`config.mk`:
```
export PLATFORM = asap7
export DESIGN_NAME = mem_port_arbiter
export DESIGN_NICKNAME = d
export VERILOG_FILES = /design/src/rtl/mem_port_arbiter.sv
export SDC_FILE = /design/constraint.sdc
export NUM_CORES = 1
export LEC_CHECK = 0
export BUFFER_PORTS_ARGS = -buffer_cell BUFx2_ASAP7_75t_R
export CELL_PAD_IN_SITES_DETAIL_PLACEMENT = 0
export CELL_PAD_IN_SITES_GLOBAL_PLACEMENT = 1
export CORE_ASPECT_RATIO = 0.9
export CORE_MARGIN = 3
export CORE_UTILIZATION = 38
export CORNER = BC
export CTS_CLUSTER_DIAMETER = 40
export DETAILED_ROUTE_END_ITERATION = 16
export GPL_ROUTABILITY_DRIVEN = 0
export PLACE_DENSITY = 0.86
export SLEW_MARGIN = 0
export SYNTH_ARGS = -nofsm -noshare
export SYNTH_HDL_FRONTEND = slang
export SYNTH_SLANG_ARGS = --single-unit
export TNS_END_PERCENT = 100
```
`constraint.sdc`:
```
# times in ps, capacitances in fF
create_clock -name clk -period 210 [get_ports clk]
set_clock_uncertainty 5 [all_clocks]
set_input_delay 42 -clock clk [delete_from_list [all_inputs] [get_ports clk]]
set_output_delay 42 -clock clk [all_outputs]
set_load 5 [all_outputs]
```
`src/rtl/mem_port_arbiter.sv`:
```
// Two-port (fetch/execute) arbiter in front of a single memory unit.
// One command in flight at a time; round-robin on simultaneous requests.
module mem_port_arbiter #(
  parameter int MEM_LAT = 1
) (
  input  logic        clk,
  input  logic        init_n,
  input  logic        f_req,
  input  logic [31:0] f_address,
  input  logic [31:0] f_offset,
  input  logic        x_req,
  input  logic [1:0]  x_mode,
  input  logic [31:0] x_address,
  input  logic [31:0] x_offset,
  input  logic [31:0] x_data,
  output logic [1:0]  mem_mode,
  output logic [31:0] mem_address,
  output logic [31:0] mem_offset,
  output logic [31:0] mem_data,
  input  logic [31:0] mem_data_out,
  output logic        f_ack,
  output logic        x_ack,
  output logic [31:0] rdata,
  output logic        busy
);

  typedef enum logic [1:0] {
    S_IDLE,
    S_ISSUE,
    S_WAIT,
    S_RESP
  } state_t;

  localparam logic [2:0] LAT_M1 = 3'(MEM_LAT - 1);

  state_t     state;
  logic [2:0] wait_cnt;
  logic       last_grant;   // 1 = execute was granted last
  logic       gnt_x;        // port owning the in-flight transaction
  logic       grant_x;

  // Execute wins when it is alone, or when both request and fetch had the last turn.
  assign grant_x = x_req & (~f_req | ~last_grant);

  always_ff @(posedge clk or negedge init_n) begin
    if (!init_n) begin
      state       <= S_IDLE;
      wait_cnt    <= 3'd0;
      last_grant  <= 1'b1;
      gnt_x       <= 1'b0;
      mem_mode    <= 2'b00;
      mem_address <= 32'h0;
      mem_offset  <= 32'h0;
      mem_data    <= 32'h0;
      f_ack       <= 1'b0;
      x_ack       <= 1'b0;
      rdata       <= 32'h0;
      busy        <= 1'b0;
    end else begin
      f_ack <= 1'b0;
      x_ack <= 1'b0;
      case (state)
        S_IDLE: begin
          if (f_req || x_req) begin
            gnt_x       <= grant_x;
            mem_mode    <= grant_x ? x_mode    : 2'b00;
            mem_address <= grant_x ? x_address : f_address;
            mem_offset  <= grant_x ? x_offset  : f_offset;
            mem_data    <= grant_x ? x_data    : 32'h0;
            busy        <= 1'b1;
            state       <= S_ISSUE;
          end
        end
        S_ISSUE: begin
          // Command fields stay on the bus; only the mode strobe is dropped.
          mem_mode <= 2'b00;
          wait_cnt <= LAT_M1;
          state    <= S_WAIT;
        end
        S_WAIT: begin
          if (wait_cnt == 3'd0) begin
            state <= S_RESP;
          end else begin
            wait_cnt <= wait_cnt - 3'd1;
          end
        end
        S_RESP: begin
          rdata      <= mem_data_out;
          f_ack      <= ~gnt_x;
          x_ack      <= gnt_x;
          last_grant <= gnt_x;
          busy       <= 1'b0;
          state      <= S_IDLE;
        end
        default: begin
          state <= S_IDLE;
          busy  <= 1'b0;
        end
      endcase
    end
  end

endmodule

```
==> flow_metrics.py, run 1 <==
metrics = {
    "cts": {
        "cts.sinks": 140,
        "clk_pin_slew_ps": 14,
        "clockBufferDepth": 2,
        "cts_root_buffer": "BUFx4",
        "clock_latency_ps": 62,
        "ctsResizeCount": 0,
        "cts_max_level": 4,
        "numCtsBuffers": 17,
        "cts_tree": "built",
    },
    "cells_and_area": {
        "drive_gt1_frac": 0.4960,
        "fin_nets": 1566,
        "final_common_cell": "BUFx2",
        "most-common-layout-cells": "573 x BUFx2, 140 x DFFASRHQNx1, 140 x TIEHIx1, 139 x INVx1, 66 x AOI21x1",
        "instances_no_fill": 1491,
        "fill_cells": 1319,
        "final_util": 0.6247,
        "antenna_cells": 0,
        "area.growth.synth_to_final_pct": 59.71,
    },
    "worst_setup_path": {
        "path_class": "register to register",
        "critical-path-top-delay-family": "flip-flops",
        "critPathMaxStageDelay_ps": 50,
        "critPathSlowestCell": "DFFASRHQNx1",
        "cp_cell_sequence": "OAI21x1 > BUFx24 > NAND2x1 > AOI22x1 > BUFx2",
        "arrival_ps": 253,
        "worst-path-max-fanout": 42,
        "worstSetupStartpointType": "register",
        "cp_data_required_time_ps": 251,
        "path_buf_inv": 2,
        "worstSetupEndpointType": "register",
    },
    "place": {
        "port_buffers": 330,
        "dp_hpwl_um": 2665,
        "place_inst": 1212,
        "place_ws_ps": 17.49,
    },
    "sta": {
        "setup-tns-final_ps": -5.789,
        "relSlewSlack": 0.5802,
        "finalSetupViolations": 8,
        "fmaxAchievable_ghz": 4.726,
        "hold_viol": 0,
        "worst_pin_slew_ps": 134.3,
        "fin_crit_ps": 211.6,
        "period_share": 1.008,
        "drv_slew": 0,
        "worst_slack_ps": -1.576,
        "rsz0062_at_grt": "false",
    },
    "flow_run": {
        "maxCapViolCount": 0,
    },
    "routing": {
        "drt_iter0_markers": 138,
        "finalWirelength_um": 3440,
        "viasPerCell": 6.013,
        "drcViolationCount": 0,
        "vias": 8965,
        "drtAntennaViolNets": 0,
        "routedWlPerCell_um": 2.307,
        "dr.pass1.iters": 4,
    },
    "yosys": {
        "avgSynthCellArea_um2": 0.1531,
        "netlist_instances": 639,
        "yosysSeqAreaShare": 0.5423,
        "yosysWarningCount": 1,
        "synth_area_um2": 97.86,
        "ys_ff_latch": 140,
        "yosysUniqueCellTypes": 23,
    },
    "global_routing": {
        "gr-total-overflow": 0,
        "grt_pass1_wl_um": 5057,
        "grtUsageTotal": 0.08356,
        "grt_max_degree": 56,
        "grt_pass1_vias": 8661,
    },
    "min_path": {
        "min_path_type": "input pin to register",
    },
    "floorplanning": {
        "die-area_um2": 486.3,
        "core_area_um2": 250.2,
        "io_pins": 331,
        "rows": 55,
        "fp.dieH_um": 21.22,
        "fp.dieW_um": 22.92,
        "initial_core_util": 0.3911,
    },
    "power": {
        "total_power_mw": 6.599,
        "ir_drop_mv": 9.991,
        "power.density_mw_per_mm2": 42220,
        "p_leak_nw": 74.58,
    },
    "status": {
        "outcome": "finished, violations left",
        "violations": "setup timing",
    },
}
[metrics by stage]
step	cell area, µm²	hold WS, ps
2_1_floorplan	103.9	11.21
3_3_place_gp	132.9	32.96
3_5_place_dp	132.9	33.27
4_1_cts	155.7	0.0002082
5_1_grt	156.3	0.1824
6_report	156.3	2.294
[synthesized netlist by cell type (all sizes together)]
| cell | n | area, µm² |
|---|---|---|
| BUF | 42 | 3.281 |
| OA21 | 1 | 0.1021 |
| NAND3 | 1 | 0.2916 |
| AND4 | 1 | 0.1021 |
| AND2 | 35 | 3.062 |
| OAI21 | 4 | 0.4666 |
| OR2 | 2 | 0.1750 |
| OAI22 | 1 | 0.1458 |
| XOR2 | 1 | 0.1604 |
| NAND2 | 65 | 5.686 |
| DFFASRHQN | 140 | 53.07 |
| AO21 | 36 | 3.149 |
| TIEHI | 1 | 0.04374 |
| AO22 | 34 | 4.461 |
| AO32 | 1 | 0.1166 |
| INV | 139 | 6.080 |
| NOR2 | 3 | 0.2624 |
| AOI22 | 64 | 9.331 |
| AOI21 | 66 | 7.698 |
| AND3 | 1 | 0.08748 |
| OR3 | 1 | 0.08748 |
[what timing repair did]
item	CTS	global route
hold endpoints to repair	159	5
hold buffers	240	3
setup buffers	0	4
setup endpoints to repair	0	27
[kinds of logic after synthesis]
group,count (synthesis),synth area share
other,1,0.0004470
xor gates and xnor gates,1,0.001639
and+or+nand+nor,109,0.09967
buffers and inverters,181,0.09565
AOI/OAI and AO/OA,207,0.2603
DFF,140,0.5423
[tightest hold or removal path: stages]
cell	delay, ps
BUFx2	11
AOI21x1	8
AOI22x1	8
BUFx2	14
[layer usage]
metal  routed length, µm  up-vias  GRT usage
M1                     -     3376          -
M2                  1104     4664     0.1612
M3                  1421      690     0.1451
M4                   545      233    0.05891
M5                   362        2    0.05052
M6                     6        0   0.001470
M7                     0        -          0
[area by class of cell]
type / instances / area (µm²) / area share
tap: 110 / 3.208 / 0.02052
sequential: 140 / 53.07 / 0.3396
tie: 140 / 6.124 / 0.03918
timing repair buffer: 613 / 47.09 / 0.3013
multi-input combinational: 317 / 35.39 / 0.2264
inverter: 139 / 6.080 / 0.03890
clock inverter: 13 / 1.720 / 0.01101
clock buffer: 19 / 3.616 / 0.02313
[worst paths after layout]
path | start | endpoint | slack (ps) | cells after the start
setup / recovery | last_grant | mem_address[19] | -2 | 5
hold / removal | x_offset[1] | mem_offset[1] | 2 | 4
setup reg to reg | last_grant | mem_address[19] | -2 | 5
hold reg to reg | busy | busy | 34 | 1
max in group asynchronous | init_n | rdata[21] | 127 | 5
min in group asynchronous | init_n | mem_data[10] | 12 | 4
[where the power goes]
part | switching [mW] | internal [mW]
Sequential | 0.279 | 1.69
Combinational | 2.11 | 1.54
Clock | 0.465 | 0.522
[sequential cells by signal, summed over array words and instances (netlist names)]
name         flops
mem_data        32
mem_mode         2
wait_cnt         3
mem_offset      32
gnt_x            1
state            2
busy             1
last_grant       1
f_ack            1
x_ack            1
rdata           32
mem_address     32
No activity file was read; power rests on OpenSTA's default activity.
==> run 2: changes to the inputs <==
--- a/config.mk
+++ b/config.mk
@@ -10,12 +10,12 @@
 export CELL_PAD_IN_SITES_GLOBAL_PLACEMENT = 1
 export CORE_ASPECT_RATIO = 0.9
 export CORE_MARGIN = 3
-export CORE_UTILIZATION = 38
+export CORE_UTILIZATION = 30
 export CORNER = BC
 export CTS_CLUSTER_DIAMETER = 40
 export DETAILED_ROUTE_END_ITERATION = 16
 export GPL_ROUTABILITY_DRIVEN = 0
-export PLACE_DENSITY = 0.86
+export PLACE_DENSITY = 0.72
 export SLEW_MARGIN = 0
 export SYNTH_ARGS = -nofsm -noshare
 export SYNTH_HDL_FRONTEND = slang
==> run 2 against run 1 <==
Against the previous run: the flow now finishes without violations; cell area up 4.6%; utilization down 11 points; global-route usage decreased by 1.1 points; die area is 19% higher; flip-flop and latch count unchanged; clock power is essentially flat; first-iteration DRC count increased by 25%; count of clock-buffer cells in the layout rose by 1; sequential share of layout area down 1.5 points; worst setup slack gained 7.1 ps; combinational power is essentially flat; wire length rose by 5.6%; largest cell class is now buffers; largest power group unchanged.
==> flow_metrics.py, run 2 (same netlist as run 1, synthesis figures left out) <==
metrics = {
    "place": {
        "port_buffers": 330,
        "place_inst": 1221,
        "dp_hpwl_um": 2728,
        "dpl-instance-area_um2": 132.7,
    },
    "cts": {
        "cts.sinks": 140,
        "clockBufferDepth": 2,
        "cts_root_buffer": "BUFx4",
        "ctsResizeCount": 0,
        "numCtsBuffers": 17,
        "cts_tree": "built",
        "clk_pin_slew_ps": 13,
        "cts_max_level": 4,
        "clock_latency_ps": 64,
    },
    "floorplanning": {
        "io_pins": 331,
        "fp.dieH_um": 23.13,
        "fp.dieW_um": 25.04,
        "core_area_um2": 318.2,
        "rows": 62,
        "die-area_um2": 579.2,
        "initial_core_util": 0.3076,
    },
    "power": {
        "ir_drop_mv": 13.75,
        "total_power_mw": 6.650,
        "power.density_mw_per_mm2": 40690,
        "p_leak_nw": 78.54,
    },
    "global_routing": {
        "grtUsageTotal": 0.07252,
        "grt_pass1_wl_um": 5120,
        "gr-total-overflow": 0,
        "grt_pass1_vias": 8689,
        "grt_max_degree": 59,
    },
    "worst_setup_path": {
        "rr_startpoint": "last_grant",
        "critPathMaxStageDelay_ps": 50,
        "path_class": "register to register",
        "worstSetupEndpointType": "register",
        "r2r_end": "mem_address[18]",
        "critPathSlowestCell": "DFFASRHQNx1",
        "path_buf_inv": 2,
        "worstSetupStartpointType": "register",
        "worst-path-max-fanout": 38,
        "cp_data_required_time_ps": 253,
        "cp_cell_sequence": "OAI21x1 > BUFx24 > NAND2x1 > AOI22x1 > BUFx2",
        "worstRegToRegCells": 5,
        "arrival_ps": 248,
        "rrSetupSlack_ps": 5,
        "critical-path-top-delay-family": "flip-flops",
    },
    "sta": {
        "finalSetupViolations": 0,
        "period_share": 0.9739,
        "relSlewSlack": 0.6190,
        "rsz0062_at_grt": "true",
        "hold_viol": 0,
        "drv_slew": 0,
        "fin_crit_ps": 204.5,
        "fmaxAchievable_ghz": 4.890,
        "worst_pin_slew_ps": 121.9,
    },
    "cells_and_area": {
        "antenna_cells": 0,
        "area.growth.synth_to_final_pct": 66.98,
        "final_util": 0.5136,
        "drive_gt1_frac": 0.5294,
        "most-common-layout-cells": "675 x BUFx2, 140 x DFFASRHQNx1, 140 x TIEHIx1, 139 x INVx1, 66 x AOI21x1",
        "fill_cells": 1657,
        "final_common_cell": "BUFx2",
        "fin_nets": 1665,
        "stdcell_area_um2": 163.4,
        "instances_no_fill": 1603,
    },
    "min_path": {
        "min_from": "f_offset[19]",
        "min_delay_worst_endpoint": "mem_offset[19]",
        "min_path_type": "input pin to register",
        "worstHoldPathCells": 4,
    },
    "routing": {
        "drcViolationCount": 0,
        "drt_iter0_markers": 173,
        "viasPerCell": 5.820,
        "vias": 9330,
        "dr.pass1.iters": 3,
        "finalWirelength_um": 3631,
        "drtAntennaViolNets": 0,
        "routedWlPerCell_um": 2.265,
    },
    "flow_run": {
        "maxCapViolCount": 0,
    },
    "status": {
        "outcome": "complete, no violations",
    },
}
## run 2: cell types whose count changed in the layout (fill, tap and decap cells not counted)
cell | before | now
INVx3 | 1 | 3
BUFx6f | 19 | 17
BUFx3 | 20 | 18
BUFx2 | 573 | 675
BUFx12 | 0 | 2
CKINVDCx5p33 | 1 | 0
CKINVDCx6p67 | 1 | 0
INVx5 | 7 | 5
## run 2: layout make-up
cell class                 count  area [µm²]  share of cell area
timing repair buffer         712       54.14              0.3313
clock inverter                11      0.9914            0.006067
inverter                     139       6.080             0.03721
sequential                   140       53.07              0.3248
tie                          140       6.124             0.03747
tap                          124       3.616             0.02213
multi-input combinational    317       35.39              0.2165
clock buffer                  20       4.010             0.02454
## run 2: timing repair
| action | 4_1_cts | 5_1_grt |
|---|---|---|
| hold endpoints to repair | 148 | 88 |
| setup endpoints to repair | 0 | 39 |
| setup buffers | 0 | 5 |
| hold buffers | 253 | 93 |
## run 2: worst register-to-register path: stages (launching register included)
cell	delay [ps]
DFFASRHQNx1	50
OAI21x1	23
BUFx24	27
NAND2x1	54
AOI22x1	14
BUFx2	15
## run 2: metrics by stage
stage	TNS (ps)	setup WS (ps)	hold WS (ps)
6_report	0	5.480	3.074
5_1_grt	-0.3985	-0.2521	0.005634
4_1_cts	0	6.338	-13.02
3_5_place_dp	0	14.67	33.38
3_3_place_gp	0	15.63	33.17
2_1_floorplan	0	33.85	11.21
## run 2: power by group
| group | switching [mW] | leakage, nW | internal (mW) | total, mW |
|---|---|---|---|---|
| Combinational | 2.13 | 57.8 | 1.55 | 3.67 |
| Clock | 0.444 | 4.57 | 0.568 | 1.01 |
| Sequential | 0.270 | 16.2 | 1.69 | 1.96 |
## run 2: worst max-delay path by stage
stage,endpoint,slack [ps],from,depth (start not counted)
final,mem_address[18],5,last_grant,5
after global routing,mem_address[18],-0.3,last_grant,5
after CTS,mem_address[16],6,state[0],6
after detailed placement,mem_offset[5],15,x_req,7
after global placement,mem_offset[5],16,x_req,7
after floorplan,last_grant,34,state[0],5
## run 2: per-layer routing
layer	GRT usage	wire length, µm
M5	0.05554	405
M4	0.05052	559
M2	0.1368	1162
M6	0	0
M7	0	0
M3	0.1205	1503
==> run 3: changes to the inputs <==
--- a/config.mk
+++ b/config.mk
@@ -5,7 +5,6 @@
 export SDC_FILE = /design/constraint.sdc
 export NUM_CORES = 1
 export LEC_CHECK = 0
-export BUFFER_PORTS_ARGS = -buffer_cell BUFx2_ASAP7_75t_R
 export CELL_PAD_IN_SITES_DETAIL_PLACEMENT = 0
 export CELL_PAD_IN_SITES_GLOBAL_PLACEMENT = 1
 export CORE_ASPECT_RATIO = 0.9
@@ -14,8 +13,9 @@
 export CORNER = BC
 export CTS_CLUSTER_DIAMETER = 40
 export DETAILED_ROUTE_END_ITERATION = 16
+export DONT_BUFFER_PORTS = 1
 export GPL_ROUTABILITY_DRIVEN = 0
-export PLACE_DENSITY = 0.72
+export PLACE_DENSITY = 0.6
 export SLEW_MARGIN = 0
 export SYNTH_ARGS = -nofsm -noshare
 export SYNTH_HDL_FRONTEND = slang
==> run 3 against run 2 <==
Against the previous run: the flow now finishes with violations (hold timing, setup timing); final cell count decreased by 17%; non-clock buffer count decreased by 280; fmax decreased by 23%; clock power increased by 6%; wire length decreased by 5.8%; critical path type unchanged; largest cell class is now flip-flops and latches.
==> flow_metrics.py, run 3 (same netlist as run 1, synthesis figures left out) <==
metrics = {
    "cells_and_area": {
        "fin_nets": 1385,
        "area.growth.synth_to_final_pct": 45.66,
        "final_common_cell": "BUFx2",
        "stdcell_area_um2": 142.5,
        "most-common-layout-cells": "404 x BUFx2, 140 x DFFASRHQNx1, 140 x TIEHIx1, 139 x INVx1, 66 x AOI21x1",
        "drive_gt1_frac": 0.4200,
        "multi_input_area_um2": 35.39,
        "antenna_cells": 0,
        "seqCellArea_um2": 53.07,
        "instances_no_fill": 1324,
        "final_util": 0.4480,
        "fill_cells": 1581,
    },
    "floorplanning": {
        "core_area_um2": 318.2,
        "fp.dieW_um": 25.04,
        "io_pins": 331,
        "die-area_um2": 579.2,
        "initial_core_util": 0.3076,
        "fp.dieH_um": 23.13,
        "rows": 62,
    },
    "cts": {
        "numCtsBuffers": 17,
        "clockBufferDepth": 2,
        "cts_tree": "built",
        "cts_root_buffer": "BUFx4",
        "clock_latency_ps": 63,
        "cts.sinks": 140,
        "clk_pin_slew_ps": 12,
        "cts_max_level": 4,
    },
    "routing": {
        "route.m4.wl_um": 592,
        "drtAntennaViolNets": 0,
        "vias": 8290,
        "wl_m3_um": 1408,
        "drcViolationCount": 0,
        "routedWlPerCell_um": 2.583,
        "finalWirelength_um": 3420,
        "dr.pass1.iters": 4,
        "viasPerCell": 6.261,
        "wl_m2_um": 1029,
        "drt_iter0_markers": 167,
    },
    "global_routing": {
        "grtUsageTotal": 0.06555,
        "grt_pass1_vias": 6760,
        "gr-total-overflow": 0,
        "grt_pass1_wl_um": 4499,
        "grt_max_degree": 141,
    },
    "worst_setup_path": {
        "critPathMaxStageDelay_ps": 48,
        "critPathSlowestCell": "DFFASRHQNx1",
        "worstSetupStartpointType": "register",
        "critical-path-top-delay-family": "buffers and inverters",
        "path_buf_inv": 3,
        "path_class": "register to register",
        "crit_top_cell": "BUFx2",
        "arrival_ps": 310,
        "cp_data_required_time_ps": 254,
        "cp_cell_sequence": "OA21x2 > BUFx24 > AOI21x1 > BUFx2 > AOI22x1 > BUFx2",
        "worstSetupEndpointType": "register",
        "worst-path-max-fanout": 64,
    },
    "sta": {
        "timing.hold.ws_ps": -22.16,
        "worst_pin_slew_ps": 303.2,
        "fmaxAchievable_ghz": 3.765,
        "fin_crit_ps": 265.6,
        "period_share": 1.265,
        "worst_slack_ps": -55.61,
        "setup-tns-final_ps": -1712,
        "hold_viol": 43,
        "finalSetupViolations": 53,
        "relSlewSlack": 0.05252,
        "drv_slew": 0,
    },
    "power": {
        "ir_drop_mv": 12.48,
        "power.density_mw_per_mm2": 44820,
        "p_leak_nw": 66.45,
        "total_power_mw": 6.389,
    },
    "place": {
        "dp_hpwl_um": 2521,
        "place_inst": 886,
        "place_ws_ps": 25.37,
        "dpl-instance-area_um2": 107.4,
        "port_buffers": 0,
    },
    "flow_run": {
        "maxCapViolCount": 0,
    },
    "status": {
        "violations": "hold timing, setup timing",
        "outcome": "finished, violations left",
    },
    "min_path": {
        "min_path_type": "input pin to register",
    },
}
[run 3: cell types whose count changed in the layout (fill, tap and decap cells not counted)]
cell / previous run / this run
INVx4: 3 / 1
BUFx6f: 17 / 9
BUFx12: 2 / 4
BUFx3: 18 / 19
BUFx2: 675 / 404
BUFx8: 1 / 3
BUFx24: 2 / 1
INVx3: 3 / 4
INVx5: 5 / 2
[run 3: layout make-up]
class / instances / area share
clock buffer: 25 / 0.03365
clock inverter: 7 / 0.004091
inverter: 139 / 0.04265
multi-input combinational: 317 / 0.2482
sequential: 140 / 0.3723
tap: 124 / 0.02537
tie: 140 / 0.04296
timing repair buffer: 432 / 0.2307
[run 3: worst paths after layout]
path                                 startpoint               to  slack [ps]  cells past startpoint
worst max register to register       last_grant   mem_offset[29]         -56                      6
worst min-delay path              f_address[20]  mem_address[20]         -22                      2
worst max-delay path                 last_grant   mem_offset[29]         -56                      6
worst min register to register  mem_address[18]  mem_address[18]          34                      1
max in group asynchronous                init_n         rdata[7]          87                      4
min in group asynchronous                init_n    mem_offset[8]          12                      4
[run 3: metal layers]
metal	share of wire	GRT usage	vias to the layer above
M7	0	0	-
M6	0	0	0
M5	0.11	0.05138	2
M4	0.17	0.06157	210
M3	0.41	0.1049	608
M2	0.30	0.1130	4456
M1	-	-	3014
[run 3: report_power, final]
part / internal (mW) / switching [mW] / leakage, nW
Clock: 0.650 / 0.422 / 4.94
Sequential: 1.70 / 0.274 / 16.2
Combinational: 1.30 / 2.05 / 45.3
[run 3: timing repair]
action | 4_1_cts | 5_1_grt
hold buffers | 184 | 221
setup buffers | 0 | 3
endpoints found under the hold margin | 270 | 136
setup endpoints to repair | 0 | 50
